### src/rtl/ps2_pkg.sv
// ps2_pkg -- shared types and constants for the PS/2 keyboard receiver.
//   ps2_state_e : deframer FSM states
//   PS2_EXT / PS2_BRK : prefix bytes folded into key_ext / key_break
//   KEY_LEFT / KEY_RIGHT / KEY_FIRE : scan codes of the tracked game keys
package ps2_pkg;

    typedef enum logic [1:0] {
        ST_IDLE   = 2'd0,
        ST_DATA   = 2'd1,
        ST_PARITY = 2'd2,
        ST_STOP   = 2'd3
    } ps2_state_e;

    localparam logic [7:0] PS2_EXT   = 8'hE0;
    localparam logic [7:0] PS2_BRK   = 8'hF0;
    localparam logic [7:0] KEY_LEFT  = 8'h6B;
    localparam logic [7:0] KEY_RIGHT = 8'h74;
    localparam logic [7:0] KEY_FIRE  = 8'h29;

endpackage

### src/rtl/ps2_line_filter.sv
// ps2_line_filter -- synchroniser, glitch filter and falling-edge detect for
// the raw PS/2 pad lines.
//   clk, rst   : system clock, synchronous active-high reset
//   ps2_clk    : raw PS/2 clock (asynchronous)
//   ps2_data   : raw PS/2 data (asynchronous)
//   data_s     : synchronised data, same depth as the clock path
//   fall       : one-cycle strobe, registered one cycle after the filtered
//                clock goes 1->0
module ps2_line_filter #(
    parameter int SYNC_STAGES = 2,
    parameter int FILTER_LEN  = 4
) (
    input  logic clk,
    input  logic rst,
    input  logic ps2_clk,
    input  logic ps2_data,
    output logic data_s,
    output logic fall
);

    localparam int FW = (FILTER_LEN > 1) ? $clog2(FILTER_LEN) : 1;

    logic [SYNC_STAGES-1:0] clk_sync;
    logic [SYNC_STAGES-1:0] dat_sync;
    logic [FW-1:0]          fcnt;
    logic                   filt;
    logic                   filt_d;

    // Both lines idle high, so the chains and the filter preset to 1 and
    // reset can never manufacture an edge.
    always_ff @(posedge clk) begin
        if (rst) begin
            clk_sync <= '1;
            dat_sync <= '1;
        end else begin
            clk_sync <= {clk_sync[SYNC_STAGES-2:0], ps2_clk};
            dat_sync <= {dat_sync[SYNC_STAGES-2:0], ps2_data};
        end
    end

    // Filtered clock flips on the FILTER_LEN-th consecutive sample that
    // disagrees with it; any agreeing sample restarts the count, so pulses
    // shorter than FILTER_LEN cycles are swallowed.
    always_ff @(posedge clk) begin
        if (rst) begin
            filt <= 1'b1;
            fcnt <= '0;
        end else if (clk_sync[SYNC_STAGES-1] == filt) begin
            fcnt <= '0;
        end else if (fcnt == FW'(FILTER_LEN - 1)) begin
            filt <= clk_sync[SYNC_STAGES-1];
            fcnt <= '0;
        end else begin
            fcnt <= fcnt + 1'b1;
        end
    end

    always_ff @(posedge clk) begin
        if (rst) begin
            filt_d <= 1'b1;
            fall   <= 1'b0;
        end else begin
            filt_d <= filt;
            fall   <= filt_d & ~filt;
        end
    end

    assign data_s = dat_sync[SYNC_STAGES-1];

endmodule

### src/rtl/ps2_keyboard_rx.sv
// ps2_keyboard_rx -- PS/2 keyboard receiver for the game core.
// Deframes 11-bit device-to-host frames, folds E0/F0 prefixes into flags and
// emits one-cycle key events.
//   clk, rst             : system clock, synchronous active-high reset
//   ps2_clk, ps2_data    : raw PS/2 pad lines (asynchronous)
//   key_valid            : one-cycle event strobe
//   key_code             : scan code (held between events)
//   key_break, key_ext   : F0 / E0 prefix seen for this event
//   frame_err            : one-cycle strobe on parity, stop or timeout error
//   key_left/right/fire  : held-key levels when PS2_KEYMAP_EN is defined,
//                          otherwise constant 0
// Optional feature macro: PS2_KEYMAP_EN
module ps2_keyboard_rx
    import ps2_pkg::*;
#(
    parameter int SYNC_STAGES    = 2,
    parameter int FILTER_LEN     = 4,
    parameter int TIMEOUT_CYCLES = 50000
) (
    input  logic       clk,
    input  logic       rst,
    input  logic       ps2_clk,
    input  logic       ps2_data,
    output logic       key_valid,
    output logic [7:0] key_code,
    output logic       key_break,
    output logic       key_ext,
    output logic       frame_err,
    output logic       key_left,
    output logic       key_right,
    output logic       key_fire
);

    localparam int TW = (TIMEOUT_CYCLES > 1) ? $clog2(TIMEOUT_CYCLES) : 1;

    logic       data_s;
    logic       fall;

    ps2_state_e state, state_nx;
    logic [2:0] bit_cnt;
    logic [7:0] shreg;
    logic       par_ok;
    logic [TW-1:0] to_cnt;
    logic       timeout;
    logic       byte_ok;
    logic       frm_err;
    logic       ext_pend;
    logic       brk_pend;

    ps2_line_filter #(
        .SYNC_STAGES (SYNC_STAGES),
        .FILTER_LEN  (FILTER_LEN)
    ) u_filter (
        .clk      (clk),
        .rst      (rst),
        .ps2_clk  (ps2_clk),
        .ps2_data (ps2_data),
        .data_s   (data_s),
        .fall     (fall)
    );

    // A fall in the same cycle as expiry restarts the count, so fall wins.
    assign timeout = (state != ST_IDLE) && !fall &&
                     (to_cnt == TW'(TIMEOUT_CYCLES - 1));

    always_ff @(posedge clk) begin
        if (rst) state <= ST_IDLE;
        else     state <= state_nx;
    end

    always_comb begin
        state_nx = state;
        byte_ok  = 1'b0;
        frm_err  = 1'b0;
        if (fall) begin
            case (state)
                ST_IDLE:   if (!data_s) state_nx = ST_DATA;
                ST_DATA:   if (bit_cnt == 3'd7) state_nx = ST_PARITY;
                ST_PARITY: state_nx = ST_STOP;
                ST_STOP: begin
                    state_nx = ST_IDLE;
                    if (data_s && par_ok) byte_ok = 1'b1;
                    else                  frm_err = 1'b1;
                end
                default:   state_nx = ST_IDLE;
            endcase
        end else if (timeout) begin
            state_nx = ST_IDLE;
            frm_err  = 1'b1;
        end
    end

    // Frame datapath: bit counter, LSB-first shifter, parity flag, timeout.
    always_ff @(posedge clk) begin
        if (rst) begin
            bit_cnt <= '0;
            shreg   <= '0;
            par_ok  <= 1'b0;
            to_cnt  <= '0;
        end else begin
            if (fall || state == ST_IDLE) to_cnt <= '0;
            else                          to_cnt <= to_cnt + 1'b1;

            if (fall) begin
                case (state)
                    ST_IDLE: bit_cnt <= '0;
                    ST_DATA: begin
                        shreg   <= {data_s, shreg[7:1]};
                        bit_cnt <= bit_cnt + 3'd1;
                    end
                    // Odd parity: data bits plus parity bit XOR to 1.
                    ST_PARITY: par_ok <= ^{shreg, data_s};
                    default: ;
                endcase
            end
        end
    end

    // Byte decoder: prefixes only set pending flags; every other accepted
    // byte becomes an event and consumes them. Errors drop pending prefixes.
    always_ff @(posedge clk) begin
        if (rst) begin
            key_valid <= 1'b0;
            frame_err <= 1'b0;
            key_code  <= '0;
            key_break <= 1'b0;
            key_ext   <= 1'b0;
            ext_pend  <= 1'b0;
            brk_pend  <= 1'b0;
        end else begin
            key_valid <= 1'b0;
            frame_err <= frm_err;
            if (frm_err) begin
                ext_pend <= 1'b0;
                brk_pend <= 1'b0;
            end else if (byte_ok) begin
                if (shreg == PS2_EXT) begin
                    ext_pend <= 1'b1;
                end else if (shreg == PS2_BRK) begin
                    brk_pend <= 1'b1;
                end else begin
                    key_valid <= 1'b1;
                    key_code  <= shreg;
                    key_break <= brk_pend;
                    key_ext   <= ext_pend;
                    ext_pend  <= 1'b0;
                    brk_pend  <= 1'b0;
                end
            end
        end
    end

`ifdef PS2_KEYMAP_EN
    // Held-key levels follow the registered event, one cycle after key_valid.
    always_ff @(posedge clk) begin
        if (rst) begin
            key_left  <= 1'b0;
            key_right <= 1'b0;
            key_fire  <= 1'b0;
        end else if (key_valid) begin
            if (key_ext && key_code == KEY_LEFT)   key_left  <= !key_break;
            if (key_ext && key_code == KEY_RIGHT)  key_right <= !key_break;
            if (!key_ext && key_code == KEY_FIRE)  key_fire  <= !key_break;
        end
    end
`else
    assign key_left  = 1'b0;
    assign key_right = 1'b0;
    assign key_fire  = 1'b0;
`endif

endmodule

### config.mk
export PLATFORM = ihp-sg13g2
export DESIGN_NAME = ps2_keyboard_rx
export DESIGN_NICKNAME = d
export VERILOG_FILES = /design/src/rtl/ps2_pkg.sv /design/src/rtl/ps2_line_filter.sv /design/src/rtl/ps2_keyboard_rx.sv
export SDC_FILE = /design/constraint.sdc
export NUM_CORES = 1
export LEC_CHECK = 0
export BUFFER_PORTS_ARGS = -buffer_cell sg13g2_buf_2
export CAP_MARGIN = 20
export CORE_MARGIN = 17
export CORE_UTILIZATION = 45
export DETAILED_ROUTE_END_ITERATION = 10
export PLACE_DENSITY = 0.67
export SLEW_MARGIN = 40
export SYNTH_ARGS = -nofsm -noshare
export SYNTH_HDL_FRONTEND = slang
export SYNTH_SLANG_ARGS = --single-unit
### constraint.sdc
create_clock -name clk -period 1.03 [get_ports clk]
set_clock_uncertainty 0.1 [all_clocks]
set_input_delay 0 -clock clk [delete_from_list [all_inputs] [get_ports clk]]
set_output_delay 0 -clock clk [all_outputs]
set_load 0.005 [all_outputs]
==> results of run 1 <==
-- kinds of logic after synthesis --
family                    after synthesis  synth area share (%)
and+or+nand+nor                       116                 22.76
DFF                                    53                 57.66
AOI/OAI and AO/OA                      26                 5.558
xor gates and xnor gates               24                 7.736
buffers and inverters                  22                 3.949
muxes                                   5                 2.015
other                                   2                0.3223
-- placed cells by master, fill, tap and decap left out, drive strengths merged --
| master | Yosys | layout |
|---|---|---|
| nand4 | 8 | 8 |
| nand3 | 9 | 9 |
| or2 | 8 | 8 |
| buf | 14 | 95 |
| dfrbpq | 53 | 53 |
| nor4 | 7 | 7 |
| or3 | 1 | 1 |
| nor2 | 30 | 30 |
| inv | 8 | 11 |
| a221oi | 1 | 1 |
| nand3b | 2 | 2 |
| a21oi | 19 | 19 |
| nor3 | 6 | 6 |
| xor2 | 7 | 7 |
| mux2 | 5 | 5 |
| dlygate4sd3 | 0 | 3 |
| tielo | 1 | 3 |
| tiehi | 1 | 53 |
| nand2 | 37 | 37 |
| nand2b | 3 | 3 |
| a21o | 1 | 1 |
| a22oi | 3 | 3 |
| o21ai | 2 | 2 |
| xnor2 | 17 | 17 |
| nor2b | 5 | 5 |
-- power groups by stage --
stage / clock, mW / sequential (mW) / combinational, mW
after detailed placement: 0 / 2.80 / 0.0509
after global placement: 0 / 2.80 / 0.0506
after floorplan: 0 / 2.80 / 0.0397
final: 0.823 / 2.76 / 0.0620
after CTS: 0.858 / 2.75 / 0.0586
after global routing: 0.945 / 2.75 / 0.0710
-- critical path, delay by kind of cell (launching register included) --
family,cells,cell delay (ps)
buffers and inverters,4,360
AND/OR/NAND/NOR,3,270
XOR/XNOR,1,120
flip-flops,1,190
-- cell usage after synthesis, types with 2 or more instances --
master / number
dfrbpq_1: 53
nand2_1: 36
nor2_1: 28
a21oi_1: 19
xnor2_1: 17
buf_1: 10
nand3_1: 9
nand4_1: 8
or2_1: 8
inv_1: 7
xor2_1: 7
mux2_1: 5
nor2b_1: 5
nor3_1: 5
nor4_1: 4
a22oi_1: 3
nor4_2: 3
buf_2: 2
nand2b_1: 2
nand3b_1: 2
nor2_2: 2
o21ai_1: 2
-- routing by layer --
metal	routed length [um]	vias to the layer above	GRT usage, %
Metal1	-	1084	-
Metal2	3935	780	14.50
Metal3	2766	30	8.811
Metal5	0	-	0
Metal4	171	0	0
-- repair_timing --
| action | 4_1_cts | 5_1_grt |
|---|---|---|
| pin swaps | 16 | 19 |
| hold endpoints to repair | 7 | 0 |
| resized for setup | 26 | 22 |
| hold buffers | 3 | 0 |
| setup buffers | 11 | 7 |
| endpoints found under the setup margin | 37 | 42 |
-- area by class of cell --
class / count / area, um2 / area share (%)
Clock buffer: 13 / 159.7 / 2.675
Clock inverter: 3 / 16.33 / 0.2736
Inverter: 8 / 56.25 / 0.9422
Multi-Input combinational cell: 171 / 1847 / 30.94
Sequential cell: 53 / 2620 / 43.89
Tie cell: 56 / 406.4 / 6.809
Timing Repair Buffer: 85 / 863.7 / 14.47
-- path summary, 6_finish.rpt --
path                                 startpoint       endpoint  slack [ps]  cells after the start
worst max register to register        to_cnt[0]     to_cnt[14]        -120                      8
worst min register to register  u_filter.filt_d  u_filter.fall         150                      2
worst min-delay path            u_filter.filt_d  u_filter.fall         150                      2
worst max-delay path                  to_cnt[0]     to_cnt[14]        -120                      8
-- state kept, by name (all words and copies together), names as in the netlist, 2 cells and up --
signal,cells
u_filter.dat_sync,2
state,2
key_code,8
u_filter.fcnt,2
u_filter.clk_sync,2
bit_cnt,3
to_cnt,16
shreg,8
-- through the flow --
stage                     power (mW)  util (%)  TNS (ps)  setup slack [ps]  cell area, um2
after detailed placement       2.848     57.39     -1353            -104.9            5389
after floorplan                2.837         -    -99.88            -34.39            4932
after global placement         2.847     57.39    -842.4            -59.62            5389
after global routing           3.767     63.57     -4764            -215.6            5969
after CTS                      3.671     61.60     -1260            -82.02            5784
final                          3.643     63.57     -1726            -117.7            5969
==> impl_metrics.ini, run 1 <==
[outcome]
outcome = finished with violations
violations = setup timing

[drt]
wl_per_cell_um = 17.67
drt_iter0_drc = 107
drtAntennaViolNets = 0
dr.pass1.iters = 4
drc_errors = 0
drt-total-wl_mm = 6.872
vias_per_cell = 4.869
via_count = 1894

[sta]
hold_slack_ps = 148.6
setup_violations = 25
drv_fanout = 0
fmax_mhz = 871.3
tightest_slew_ps = 183.5
fin_crit_sh_pct = 111.4
hold_violations = 0
rsz0062_at_grt = yes
fin_ws_ps = -117.7
period_minus_slack_ps = 1148
slew_headroom_pct = 92.68
timing.final.max_slew_violations = 0

[grt]
antenna_found_initial = 0
grt_pass1_vias = 1975
grt_pass1_wl_mm = 11.43
grt_usage_pct = 5.665
globalRouteOverflowTotal = 0
grt_max_degree = 9

[cts]
clock_latency_ps = 240
cts_tree = done
numCtsBuffers = 9
path_clk_slew_ps = 60
cts_num_sinks = 53
cts_buffer_depth = 2
cts_root_buffer = buf_4
cts_max_level = 3

[cells_and_area]
layout.cells.non_filler = 389
area_growth_syn_to_layout_pct = 32.55
fillers = 484
n_antenna_cell = 0
fin_nets = 388
drive_gt1_share_pct = 24.68

[power_and_ir_drop]
power_density_mw_per_mm2 = 610.2
p_int_mw = 3.149
switchingPower_uw = 493.8
swShare_pct = 13.56
power_frac_clock_pct = 22.6
seqPwrFrac_pct = 75.7
combPwrFrac_pct = 1.7
max-vdd-ir-drop_v = 0.007792
power_leakage_nw = 241.6

[job]
maxCapViolCount = 0

[setup_path]
endpoint_kind = flip-flop
criticalPathCategory = flip-flop to flip-flop
start_kind = flip-flop
slowest_stage = dfrbpq_2
cp.required_ps = 1050
crit_top_cell = buf_2
crit_arrival_ps = 1170
cp_max_fo = 3
worstPathCellList = nand4_1 > buf_2 > buf_2 > buf_8 > buf_1 > nor4_2 > xnor2_1 > nor2_1
slowest_delay_ps = 190

[synthesis]
avgSynthCellArea_um2 = 18.16
synth_area_leaders = dfrbpq_1 (58%), nand2_1 (5.8%), xnor2_1 (5.5%), nor2_1 (4.5%), a21oi_1 (3.8%)
synth.distinct_cells = 33
synth-seq-cells = 53
yosysTopAreaCellShare_pct = 57.66
synthesis.area_mm2 = 0.004503
ys.flop_type = dfrbpq_1
yosys_warnings = 1
yosysSeqAreaShare_pct = 57.66
yosysTopAreaCell = dfrbpq_1
synthCells = 248

[floorplanning]
start_util_pct = 47.96
core-area_mm2 = 0.009390
die_x_um = 134.0
fp.dieH_um = 134.0
rows = 25
ios = 19
taps = 0
dieArea_mm2 = 0.01797

[place]
hpwl_mm = 4.944
dp_cells = 355
io_buffers = 15
gp_congestion = 0.4700

[hold_path]
worstHoldPathType = flip-flop to flip-flop
Note: power is estimated with default switching activity, not from simulation.
==> run 2, diff against run 1 <==
--- a/config.mk
+++ b/config.mk
@@ -10,7 +10,7 @@
 export CORE_MARGIN = 17
 export CORE_UTILIZATION = 45
 export DETAILED_ROUTE_END_ITERATION = 10
-export PLACE_DENSITY = 0.67
+export PLACE_DENSITY = 0.69
 export SLEW_MARGIN = 40
 export SYNTH_ARGS = -nofsm -noshare
 export SYNTH_HDL_FRONTEND = slang
==> run 2 against run 1 <==
  * The run still ends with setup timing unresolved
  * Routed wire length is 4.1% higher
  * Worst hold slack better by 19 ps
  * Final cell count decreased by 0.51%
  * First-iteration DRC count rose by 17%
  * Maximum frequency down 0.82%
  * Total power up 0.21%
  * Via count increased by 1.7%
  * Utilization is 1.2 points lower
  * Global-route usage increased by 0.15 points
  * Clock power grew 0.7%
  * Critical endpoint is now key_break
  * Largest cell class unchanged
==> impl_metrics.ini, run 2 (synthesis results as in run 1) <==
[outcome]
outcome = finished with violations
violations = setup timing

[floorplanning]
taps = 0
dieArea_mm2 = 0.01797
start_util_pct = 47.96
fp.dieH_um = 134.0
ios = 19
core-area_mm2 = 0.009390
rows = 25
die_x_um = 134.0

[power_and_ir_drop]
max-vdd-ir-drop_v = 0.005918
power_density_mw_per_mm2 = 622.8
power_leakage_nw = 252.3

[drt]
wl_per_cell_um = 18.48
vias_per_cell = 4.977
via_count = 1926
dr.pass1.iters = 7
drtAntennaViolNets = 0
drt_iter0_drc = 125
drt-total-wl_mm = 7.152
drc_errors = 0

[place]
postPlaceCellArea_mm2 = 0.005414
gp_congestion = 0.4530
io_buffers = 15
dp_cells = 359
hpwl_mm = 5.190

[cells_and_area]
drive_gt1_share_pct = 23.77
design_area_mm2 = 0.005861
area_growth_syn_to_layout_pct = 30.14
multi_input_area_mm2 = 0.001838
largest_register_ffs = 16
regArea_mm2 = 0.002618
fillers = 471
n_antenna_cell = 0
fin_nets = 386
regMostFlops = to_cnt
layout_common_cells = tiehi (53), buf_1 (46), dfrbpq_1 (41)
final_common_cell = tiehi
layout.cells.non_filler = 387
reg_top3 = to_cnt (16), key_code (8), shreg (8)

[grt]
grt_pass1_vias = 2027
grt_pass1_wl_mm = 11.72
globalRouteOverflowTotal = 0
antenna_found_initial = 0
grt_usage_pct = 5.813
grt_max_degree = 9

[setup_path]
r2r_cells = 5
crit_arrival_ps = 1180
criticalPathCategory = flip-flop to flip-flop
endpoint_kind = flip-flop
startpoint = shreg[0]
cp_max_fo = 4
r2r-start = shreg[0]
cp.required_ps = 1050
start_kind = flip-flop

[job]
maxCapViolCount = 0

[cts]
clock_latency_ps = 240
cts_num_sinks = 53
cts_root_buffer = buf_4
path_clk_slew_ps = 50
cts_max_level = 3
cts_tree = done
cts_buffer_depth = 2
numCtsBuffers = 9

[sta]
period_minus_slack_ps = 1157
tightest_slew_ps = 187.9
hold_slack_ps = 168.1
hold_violations = 0
drv_fanout = 0
fin_crit_sh_pct = 112.4
rsz0062_at_grt = yes
fmax_mhz = 864.1
slew_headroom_pct = 92.51
fin_ws_ps = -127.2
setup_violations = 26
timing.final.max_slew_violations = 0

[hold_path]
worstHoldPathType = flip-flop to flip-flop
hold_depth = 2
min_from = u_filter.filt_d
-- run 2: cell types whose count changed in the layout (fill, tap and decap cells not counted), sizes merged --
cell and delta:
buf -2
-- run 2: what timing repair did --
item                                   in CTS  in global routing
hold buffers                                3                  0
pin swaps                                  19                  8
endpoints found under the hold margin       9                  0
cloned                                      0                  0
setup buffers                               7                  3
resized for setup                          16                 18
setup endpoints to repair                  37                 40
-- run 2: layout make-up --
class | count | share of cell area [%]
repair buffers | 83 | 13.19
clock buffers | 13 | 2.724
inverters | 8 | 0.8359
flip-flops and latches | 53 | 44.67
multi-input cells | 171 | 31.36
tie cells | 56 | 6.935
clock inverters | 3 | 0.2786
-- run 2: stage by stage --
step | TNS [ps] | setup WS (ps) | util (%) | power (mW)
2_1_floorplan | -99.88 | -34.39 | - | 2.837
3_3_place_gp | -792.9 | -75.34 | 57.66 | 2.848
3_5_place_dp | -1795 | -124.0 | 57.66 | 2.849
4_1_cts | -1773 | -110.0 | 61.37 | 3.685
5_1_grt | -4569 | -220.3 | 62.42 | 3.759
6_report | -1862 | -127.2 | 62.42 | 3.650
-- run 2: worst max-delay path, stage by stage (launching register included) --
cell and delay, ps:
dfrbpq_2 190, nor4_2 180, nand4_1 200, nand2_2 110, mux2_1 180, nor2b_2 90
-- run 2: power breakdown --
| part | internal, mW | total [mW] | switching (mW) |
|---|---|---|---|
| clock network | 0.375 | 0.829 | 0.454 |
| logic | 0.0196 | 0.0644 | 0.0447 |
| registers | 2.75 | 2.76 | 0.00199 |
| total | 3.15 | 3.65 | 0.501 |
-- run 2: per-layer routing --
metal   track usage, %  routed length [um]
Metal5               0                   0
Metal4          0.1825                 178
Metal3           8.731                2719
Metal2           15.10                4253
-- run 2: final timing paths --
kind	to	slack (ps)
setup / recovery	key_break	-130
hold / removal	u_filter.fall	170
setup reg to reg	key_break	-130
hold reg to reg	u_filter.fall	170
